==> src/rtl/sr_latch_arbiter.sv <==
// sr_latch_arbiter
//   Lets N requesters share one NAND SR latch (active-low S/R inputs).
//   Requests are served in round-robin order. Each transaction is a timed
//   S or R pulse, then a recovery gap with both inputs high, then a
//   one-cycle done handshake.
//   The latch never sees both inputs low. A registered shadow of the
//   expected latch value is kept alongside.
//
// Ports
//   clk       system clock, rising edge
//   rst_n     asynchronous active-low reset
//   set_req   [N] per-requester set request (level, held until own done)
//   clr_req   [N] per-requester clear request (level, held until own done)
//   latch_q   latch Q readback (only used with SR_LATCH_ARBITER_QCHK_EN)
//   s_n, r_n  active-low set / reset drive to the latch
//   gnt       [N] one-hot grant, held for the whole transaction
//   done      one-cycle completion pulse, qualified by gnt
//   busy      high whenever the FSM is not idle
//   q_shadow  registered expected latch value
//   err       sticky readback mismatch (SR_LATCH_ARBITER_QCHK_EN only, else 0)
//
// Optional feature macro: SR_LATCH_ARBITER_QCHK_EN
//
// State table
//   IDLE  | waiting for an eligible requester, arbitrating every cycle
//   DRIVE | S or R held low for PULSE_CYCLES
//   GAP   | both inputs high for GAP_CYCLES so the latch settles
//   DONE  | done pulse, shadow already updated, pointer advances
module sr_latch_arbiter #(
  parameter int N            = 4,
  parameter int PULSE_CYCLES = 2,
  parameter int GAP_CYCLES   = 1
) (
  input  logic         clk,
  input  logic         rst_n,
  input  logic [N-1:0] set_req,
  input  logic [N-1:0] clr_req,
  input  logic         latch_q,
  output logic         s_n,
  output logic         r_n,
  output logic [N-1:0] gnt,
  output logic         done,
  output logic         busy,
  output logic         q_shadow,
  output logic         err
);

  localparam int IW   = (N > 1) ? $clog2(N) : 1;
  localparam int MAXC = (PULSE_CYCLES > GAP_CYCLES) ? PULSE_CYCLES : GAP_CYCLES;
  localparam int CW   = $clog2(MAXC + 1);

  localparam logic [1:0] IDLE  = 2'd0;
  localparam logic [1:0] DRIVE = 2'd1;
  localparam logic [1:0] GAP   = 2'd2;
  localparam logic [1:0] DONE  = 2'd3;

  logic [1:0]    state_q, state_d;
  logic [CW-1:0] cnt_q, cnt_d;
  logic [IW-1:0] win_q, win_d;
  logic [IW-1:0] rr_q, rr_d;
  logic          op_set_q, op_set_d;
  logic [N-1:0]  gnt_q, gnt_d;
  logic          s_n_q, s_n_d;
  logic          r_n_q, r_n_d;
  logic          q_shadow_q, q_shadow_d;

  // Arbitration: first eligible index at or after the round-robin pointer.
  // A requester raising both set and clear is not eligible.
  logic [N-1:0]  eligible;
  logic          found;
  logic [IW-1:0] win_idx;
  logic [IW:0]   arb_sum;
  logic [IW-1:0] arb_idx;

  always_comb begin
    eligible = set_req ^ clr_req;
    found    = 1'b0;
    win_idx  = '0;
    arb_sum  = '0;
    arb_idx  = '0;
    for (int k = 0; k < N; k++) begin
      arb_sum = {1'b0, rr_q} + (IW+1)'(k);
      if (arb_sum >= (IW+1)'(N)) arb_sum = arb_sum - (IW+1)'(N);
      arb_idx = arb_sum[IW-1:0];
      if (!found && eligible[arb_idx]) begin
        found   = 1'b1;
        win_idx = arb_idx;
      end
    end
  end

  // s_n/r_n are registered and computed from the next state, so the drive
  // appears in the cycle right after the request is sampled. The async reset
  // then releases both lines immediately.
  always_comb begin
    state_d    = state_q;
    cnt_d      = cnt_q;
    win_d      = win_q;
    rr_d       = rr_q;
    op_set_d   = op_set_q;
    gnt_d      = gnt_q;
    s_n_d      = 1'b1;
    r_n_d      = 1'b1;
    q_shadow_d = q_shadow_q;
    case (state_q)
      IDLE: begin
        if (found) begin
          win_d    = win_idx;
          op_set_d = set_req[win_idx];
          gnt_d    = N'(1) << win_idx;
          cnt_d    = CW'(PULSE_CYCLES);
          s_n_d    = ~set_req[win_idx];
          r_n_d    = set_req[win_idx];
          state_d  = DRIVE;
        end
      end
      DRIVE: begin
        if (cnt_q == CW'(1)) begin
          cnt_d   = CW'(GAP_CYCLES);
          state_d = GAP;
        end else begin
          cnt_d = cnt_q - CW'(1);
          s_n_d = ~op_set_q;
          r_n_d = op_set_q;
        end
      end
      GAP: begin
        if (cnt_q == CW'(1)) begin
          q_shadow_d = op_set_q;
          state_d    = DONE;
        end else begin
          cnt_d = cnt_q - CW'(1);
        end
      end
      default: begin
        gnt_d   = '0;
        rr_d    = (win_q == IW'(N - 1)) ? '0 : win_q + IW'(1);
        state_d = IDLE;
      end
    endcase
  end

  always_ff @(posedge clk or negedge rst_n) begin
    if (!rst_n) begin
      state_q    <= IDLE;
      cnt_q      <= '0;
      win_q      <= '0;
      rr_q       <= '0;
      op_set_q   <= 1'b0;
      gnt_q      <= '0;
      s_n_q      <= 1'b1;
      r_n_q      <= 1'b1;
      q_shadow_q <= 1'b0;
    end else begin
      state_q    <= state_d;
      cnt_q      <= cnt_d;
      win_q      <= win_d;
      rr_q       <= rr_d;
      op_set_q   <= op_set_d;
      gnt_q      <= gnt_d;
      s_n_q      <= s_n_d;
      r_n_q      <= r_n_d;
      q_shadow_q <= q_shadow_d;
    end
  end

`ifdef SR_LATCH_ARBITER_QCHK_EN
  logic sync1_q, sync2_q;
  logic err_q, err_d;

  // In DONE q_shadow already holds the new value, so compare it directly.
  always_comb begin
    err_d = err_q;
    if (state_q == DONE && sync2_q != q_shadow_q) err_d = 1'b1;
  end

  always_ff @(posedge clk or negedge rst_n) begin
    if (!rst_n) begin
      sync1_q <= 1'b0;
      sync2_q <= 1'b0;
      err_q   <= 1'b0;
    end else begin
      sync1_q <= latch_q;
      sync2_q <= sync1_q;
      err_q   <= err_d;
    end
  end

  assign err = err_q;
`else
  logic unused_latch_q;
  assign unused_latch_q = latch_q;
  assign err            = 1'b0;
`endif

  assign s_n      = s_n_q;
  assign r_n      = r_n_q;
  assign gnt      = gnt_q;
  assign done     = (state_q == DONE);
  assign busy     = (state_q != IDLE);
  assign q_shadow = q_shadow_q;

endmodule

==> config.mk <==
export PLATFORM = asap7
export DESIGN_NAME = sr_latch_arbiter
export DESIGN_NICKNAME = d
export VERILOG_FILES = /design/src/rtl/sr_latch_arbiter.sv
export SDC_FILE = /design/constraint.sdc
export NUM_CORES = 1
export LEC_CHECK = 0
export BUFFER_PORTS_ARGS = -buffer_cell BUFx2_ASAP7_75t_R
export CELL_PAD_IN_SITES_DETAIL_PLACEMENT = 1
export CELL_PAD_IN_SITES_GLOBAL_PLACEMENT = 1
export CORE_MARGIN = 1
export CORE_UTILIZATION = 45
export CORNER = TC
export CTS_BUF_LIST = BUFx4_ASAP7_75t_R BUFx8_ASAP7_75t_R
export DETAILED_ROUTE_END_ITERATION = 10
export PLACE_DENSITY = 0.94
export SETUP_SLACK_MARGIN = 15.0
export SYNTH_ARGS = -nofsm -noshare
export SYNTH_HDL_FRONTEND = slang
export SYNTH_SLANG_ARGS = --single-unit
==> constraint.sdc <==
# times in ps, capacitances in fF
create_clock -name clk -period 350 [get_ports clk]
set_input_delay 52.5 -clock clk [delete_from_list [all_inputs] [get_ports clk]]
set_output_delay 52.5 -clock clk [all_outputs]
set_load 1 [all_outputs]
==> results of run 1 <==
[final timing paths]
check                      endpoint  depth (start not counted)
max reg2reg                op_set_q                          6
max                        op_set_q                          6
min reg2reg                win_q[1]                          1
max in group asynchronous       s_n                          1
min                        q_shadow                          1
min in group clk                r_n                          4
[cell type report]
class / instances / area, um2 / share of cell area
timing repair buffer: 18 / 1.31 / 0.0736
clock buffer: 4 / 0.481 / 0.0270
tie: 17 / 0.744 / 0.0417
inverter: 17 / 0.744 / 0.0417
tap: 40 / 1.17 / 0.0654
sequential: 16 / 6.07 / 0.340
multi-input combinational: 65 / 7.32 / 0.410
[flip-flops by register name, summed over array words and instances, names as in the netlist]
| signal | count |
|---|---|
| win_q | 2 |
| s_n | 1 |
| q_shadow | 1 |
| cnt_q | 2 |
| r_n | 1 |
| state_q | 2 |
| op_set_q | 1 |
| gnt | 4 |
| rr_q | 2 |
[metal layers]
metal  vias up  GRT usage  share of wire
M7           -          0              0
M1         397          -              -
M2         581      0.123           0.33
M3          61      0.144           0.55
M5           0     0.0238          0.037
M6           0          0              0
M4          12     0.0212          0.084
[cells by family after synthesis]
group | Yosys count | synth area share
AOI/OAI and AO/OA | 26 | 0.212
xor gates and xnor gates | 9 | 0.102
buffers and inverters | 21 | 0.0714
DFF | 16 | 0.418
other | 2 | 0.00603
and+or+nand+nor | 30 | 0.191
[layout by cell type, fill, tap and decap left out, drive strengths merged, types with 5 or more instances in the layout]
cell and n:
XOR2 6, TIEHI 16, INV 17, AND3 5, AO21 5, NAND2 6, DFFASRHQN 16, BUF 22
[power by group through the flow]
stage	Sequential, mW	Combinational (mW)	Clock [mW]
after detailed placement	0.119	0.172	0
after CTS	0.118	0.174	0.0435
after global placement	0.118	0.168	0
after floorplan	0.109	0.152	0
after global routing	0.119	0.182	0.0454
final	0.118	0.173	0.0426
[stage by stage]
step	hold WS (ps)	instances	cell area, um2	worst slack (ps)
floorplan	25.8	119	15.2	55.7
global placement	60.3	173	17.4	35.5
detailed placement	62.7	173	17.4	34.6
CTS	6.77	177	17.8	45.5
global route	6.08	177	17.8	41.2
finish	6.43	177	17.8	44.4
==> results.toml, run 1 <==
[timing]
tns_ps = 0
timing.final.crit_share = 0.873
max_slew.worst_pin.slew_ps = 110
skew_ps = 2.10
relSlewSlack = 0.656
setup_viol = 0
hold_viol_final = 0
drv_slew = 0
max_freq_mhz = 3270
grt_setup_unrepaired = "false"
finalCriticalPeriod_ps = 306

[setup_path]
reg2reg_from = "rr_q[0]"
endpoint_kind = "register"
crit_chain = "AND2x2 > AO222x2 > OR3x2 > OR4x1 > OA211x2 > AOI22x1"
critical_path.startpoint = "rr_q[0]"
cpMaxStageDelayCell = "DFFASRHQNx1"
crit_arrival_ps = 338
worst-path-buf-inv = 0
reg2reg_setup_slack_ps = 44
cp_top_family = "simple AND/OR/NAND/NOR gates"
cp_max_fo = 5
start_kind = "register"
cp.required_ps = 382
max_stage_delay_ps = 72
crit_type = "register to register"

[drt]
drtPass1Iterations = 2
wirelength_um = 297
avgViaCountPerCell = 5.94
dr.first_iter.drc_count = 57
routed-wl-m4_um = 25
num_vias = 1051
drc = 0
wl_per_cell_um = 1.68
ant_nets = 0
m3_wirelength_um = 163
drt-m2-wl_um = 97

[synthesis]
ys_seq_area_frac = 0.418
synth_area_leader_cell = "DFFASRHQNx1"
synth_area_um2 = 14.5
synth.most_common_cell = "INVx1"
ys.flop_type = "DFFASRHQNx1"
synth_area_leaders = "DFFASRHQNx1, XOR2x2, INVx1"
ys_ff_latch = 16
yosysUniqueCellTypes = 29
synthTopCellsByCount = "INVx1, DFFASRHQNx1, NAND2x1, XOR2x2, AND3x1"
yosysTopAreaCellShare = 0.418
yosysWarnings = 1
syn-instance-count = 104
postSynthAreaPerCell_um2 = 0.139
async_reset_ff_frac = 1.00

[clock_tree]
cts_root_buf = "BUFx4"
cts_setup_buffers = 0
cts.clk_slew.worst_paths_ps = 20
cts_buffer_depth = 2
cts_made_buffers = 3
post_cts_resized = 0
clock_sinks = 16
htreeDepth = 1
clk_latency_ps = 50
cts_tree = "done"
cts_hold_buf = 0

[placed_design]
place_congestion = 0.458
numPortBuffers = 18
dpl.hpwl_um = 225

[grt]
grt_first_pass_wirelength_um = 475
grt-ovfl-total = 0
grt_max_degree = 17
track_usage = 0.0644
grt_pass1_vias = 1030

[floorplan]
initial_core_util = 0.478
num_rows = 20
die_x_um = 7.68
die_height_um = 7.68
core_area_um2 = 30.3
io_pins = 21
die_area_um2 = 58.9

[worst_hold_path]
hold_class = "input pin to asynchronous set/reset pin"

[pwr]
pwr-share-comb = 0.520
p_sw_frac = 0.395
internal_power_mw = 0.202
p_leak_nw = 11.0
p_switching_mw = 0.132
power_frac_seq = 0.353
ir_drop_v = 0.00770
power_density_nw_per_um2 = 18700
clkPwrFrac = 0.128
power_mw = 0.333

[finish]
fin_nets = 149
diodes = 0
syn2layout_area_growth_pct = 22.9
drive_above_1_share = 0.336
fill_cells = 234
final_core_util = 0.588

[job]
maxCapViolCount = 0

[run_status]
run_status = "finished clean"
Note: power is estimated with default switching activity, not from simulation.
==> run 2: changes to the inputs <==
- CELL_PAD_IN_SITES_DETAIL_PLACEMENT: 1 -> not set
- CELL_PAD_IN_SITES_GLOBAL_PLACEMENT: 1 -> not set
- CORE_UTILIZATION: 45 -> 50
- PLACE_DENSITY: 0.94 -> 0.86
- clock period: 350 -> 320 ps (I/O delays scaled with it)
==> run 2 against run 1 <==
  * Clock skew is 0.36 ps higher
  * Utilization is 6.3 points higher
  * Sequential share of layout area is 0.056 points lower
  * Setup slack worse by 20 ps
  * Total power is 6.4% higher
  * Worst hold slack worse by 4.3 ps
  * Sequential power is 7% higher
  * Non-clock buffer count is 3 higher
==> results.toml, run 2 (synthesis results as in run 1) <==
[timing]
max_freq_mhz = 3380
hold_ws_ps = 2.10
finalCriticalPeriod_ps = 296
timing.final.crit_share = 0.925
setup_ws_ps = 24.0
max_slew.worst_pin.slew_ps = 100
relSlewSlack = 0.687
hold_viol_final = 0
tns_ps = 0
setup_viol = 0
grt_setup_unrepaired = "false"
drv_slew = 0
skew_ps = 2.46

[pwr]
ir_drop_v = 0.00815
p_leak_nw = 11.1
power_density_nw_per_um2 = 19900
power_mw = 0.355

[setup_path]
r2r-end = "op_set_q"
cp_top_family = "simple AND/OR/NAND/NOR gates"
reg2reg_setup_slack_ps = 24
crit_chain = "AND2x2 > AO222x2 > OR3x2 > OR4x1 > OA211x2 > AOI22x1"
crit_arrival_ps = 326
start_kind = "register"
max_stage_delay_ps = 66
cpMaxStageDelayCell = "DFFASRHQNx1"
endpoint_kind = "register"
cp_max_fo = 5
cp.required_ps = 350
reg2reg_from = "rr_q[0]"
rr_worst_depth = 6
worst-path-buf-inv = 0
crit_type = "register to register"

[placed_design]
dp_cells = 172
placed_area_um2 = 17.4
pre_cts_slack_ps = 9.77
numPortBuffers = 18
dpl.hpwl_um = 190
place_congestion = 0.468

[drt]
dr.first_iter.drc_count = 19
avgViaCountPerCell = 5.77
drt-m2-wl_um = 84
num_vias = 1021
wl_per_cell_um = 1.32
drtPass1Iterations = 2
m3_wirelength_um = 111
routed-wl-m4_um = 27
ant_nets = 0
drc = 0
wirelength_um = 234

[finish]
final_cells = 177
final_common_cell = "BUFx2"
fill_cells = 148
diodes = 0
final_cell_area_um2 = 17.9
largest_reg_flops = 4
multi_input_area_um2 = 7.32
drive_above_1_share = 0.345
fin_nets = 152
regArea_um2 = 6.07
layout_common_cells = "BUFx2, INVx1, DFFASRHQNx1, TIEHIx1"
final_core_util = 0.651
syn2layout_area_growth_pct = 23.1

[clock_tree]
cts.clk_slew.worst_paths_ps = 19
cts_hold_buf = 0
cts_made_buffers = 3
cts_buffer_depth = 2
cts_tree = "done"
post_cts_resized = 0
clk_latency_ps = 50
htreeDepth = 1
clock_sinks = 16
cts_root_buf = "BUFx4"

[worst_hold_path]
hold_class = "input pin to asynchronous set/reset pin"

[job]
maxCapViolCount = 0

[grt]
track_usage = 0.0570
grt_max_degree = 17
grt_pass1_vias = 950
grt_first_pass_wirelength_um = 390
grt-ovfl-total = 0

[floorplan]
die_x_um = 7.39
initial_core_util = 0.529
core_area_um2 = 27.4
die_area_um2 = 54.6
io_pins = 21
die_height_um = 7.39
num_rows = 19

[run_status]
run_status = "finished clean"
-- run 2: worst reg2reg max path: stages, from the launching register on --
cell and delay (ps):
DFFASRHQNx1 66, AND2x2 29, AO222x2 41, OR3x2 44
OR4x1 38, OA211x2 41, AOI22x1 17
-- run 2: worst max-delay path by stage --
stage,from,end,depth (start not counted)
2_1_floorplan,rr_q[1],r_n,6
3_5_place_dp,set_req[3],r_n,7
6_report,rr_q[0],op_set_q,6
5_1_grt,rr_q[0],op_set_q,6
4_1_cts,rr_q[0],op_set_q,6
3_3_place_gp,set_req[3],r_n,7
-- run 2: layer usage --
layer / share of wire / GRT usage / vias to the layer above
M5: 0.043 / 0.0294 / 0
M6: 0 / 0 / 0
M2: 0.36 / 0.123 / 550
M4: 0.12 / 0.0192 / 9
M1: - / - / 403
M3: 0.47 / 0.109 / 59
M7: 0 / 0 / -
-- run 2: layout make-up --
type                       instances  share of cell area
clock buffer                       3              0.0171
inverter                          17              0.0416
multi-input combinational         65               0.410
sequential                        16               0.340
tap                               38              0.0620
tie                               17              0.0416
timing repair buffer              21              0.0882
-- run 2: repair_timing --
action                                  4_1_cts  5_1_grt
hold endpoints to repair                      0        0
setup buffers                                 0        2
endpoints found under the setup margin        0        2
-- run 2: report_power, final --
group          internal, mW  leakage [nW]  switching (mW)
registers             0.100          2.79          0.0261
logic                0.0991          7.94          0.0952
clock network        0.0170         0.358          0.0171
==> run 3: changes to the inputs <==
- REMOVE_ABC_BUFFERS: not set -> 1
==> run 3 against run 2 <==
  * Total power up 4.0%
  * Cell count up 0.56%
  * Critical path depth unchanged
  * Utilization up 0.64 points
  * Die area unchanged
  * Critical endpoint unchanged
==> results.toml, run 3 (synthesis results as in run 1) <==
[setup_path]
reg2reg_from = "rr_q[1]"
critPathCapture = "op_set_q"
critical_path.startpoint = "rr_q[1]"
r2r-end = "op_set_q"
endpoint_kind = "register"
crit_chain = "AND2x2 > AO222x2 > OR3x2 > OR4x1 > OA211x2 > AOI22x1"
crit_arrival_ps = 328
max_stage_delay_ps = 70
rr_worst_depth = 6
cp_max_fo = 4
cpMaxStageDelayCell = "DFFASRHQNx1"
cp.required_ps = 350
reg2reg_setup_slack_ps = 22
crit_type = "register to register"
start_kind = "register"

[drt]
dr.first_iter.drc_count = 26
ant_nets = 0
drc = 0
wl_per_cell_um = 1.39
avgViaCountPerCell = 5.76
num_vias = 1025
wirelength_um = 247
drtPass1Iterations = 2

[clock_tree]
clock_sinks = 16
cts_buffer_depth = 2
post_cts_resized = 0
cts_hold_buf = 0
cts_setup_buffers = 0
cts.clk_slew.worst_paths_ps = 19
cts_root_buf = "BUFx4"
cts_tree = "done"
cts_made_buffers = 3
clk_latency_ps = 49
htreeDepth = 1

[grt]
grt-ovfl-total = 0
track_usage = 0.0603
grt_max_degree = 17
grt_first_pass_wirelength_um = 414
grt_pass1_vias = 1043

[timing]
max_freq_mhz = 3360
setup_viol = 0
hold_ws_ps = 1.86
timing.final.crit_share = 0.931
skew_ps = 2.07
drv_slew = 0
finalCriticalPeriod_ps = 298
tns_ps = 0
grt_setup_unrepaired = "false"
max_slew.worst_pin.slew_ps = 87.9
relSlewSlack = 0.725
hold_viol_final = 0
setup_ws_ps = 22.1

[pwr]
power_density_nw_per_um2 = 20400
ir_drop_v = 0.00933
p_leak_nw = 11.3
power_mw = 0.369

[job]
maxCapViolCount = 0

[floorplan]
core_area_um2 = 27.4
die_area_um2 = 54.6
die_x_um = 7.39
initial_core_util = 0.529
num_rows = 19
io_pins = 21
die_height_um = 7.39

[run_status]
run_status = "finished clean"

[placed_design]
place_congestion = 0.487
pre_cts_slack_ps = 11.0
placed_area_um2 = 17.5
dpl.hpwl_um = 198
numPortBuffers = 18

[finish]
fin_nets = 152
syn2layout_area_growth_pct = 24.3
final_cell_area_um2 = 18.0
final_common_cell = "BUFx2"
drive_above_1_share = 0.350
largest_reg_flops = 4
diodes = 0
layout_common_cells = "BUFx2, INVx1, DFFASRHQNx1, TIEHIx1"

[worst_hold_path]
hold_class = "input pin to asynchronous set/reset pin"
==> run 3: changes by cell type in the layout (fill, tap and decap cells not counted), sizes merged <==
cell | before | now
BUF | 24 | 25
==> run 3: worst min-delay path by stage <==
stage,startpoint,end,slack (ps),cells past startpoint
finish,rst_n,state_q[1],2,1
global route,rst_n,cnt_q[1],2,1
CTS,rst_n,cnt_q[1],3,1
detailed placement,rst_n,state_q[1],59,1
global placement,rst_n,state_q[1],59,1
floorplan,rst_n,r_n,21,0
==> run 3: critical path, delay by kind of cell, from the launching register on <==
kind / cells / cell delay [ps]
and+or+nand+nor: 3 / 108
AOI/OAI and AO/OA: 3 / 100
DFF: 1 / 70
==> run 3: layout make-up <==
class / count / area [um2]
inverter: 17 / 0.744
tap: 38 / 1.11
sequential: 16 / 6.07
timing repair buffer: 21 / 1.57
fill: 152 / 9.39
clock buffer: 4 / 0.481
multi-input combinational: 65 / 7.32
tie: 17 / 0.744
==> run 3: through the flow <==
stage          utilization  instances
2_1_floorplan            -        115
3_3_place_gp         0.637        173
3_5_place_dp         0.637        173
4_1_cts              0.654        177
5_1_grt              0.658        178
6_report             0.658        178
==> run 3: power breakdown <==
part	switching [mW]	internal, mW
clock	0.0179	0.0273
sequential	0.0277	0.100
combinational	0.0960	0.0997
total	0.142	0.227
==> run 3: metal layers <==
layer,vias to the layer above,track usage,wire [um]
M4,12,0.0295,21
M6,0,0,0
M7,-,0,0
M1,404,-,-
M3,53,0.139,136
M2,556,0.115,82
M5,0,0.00816,7
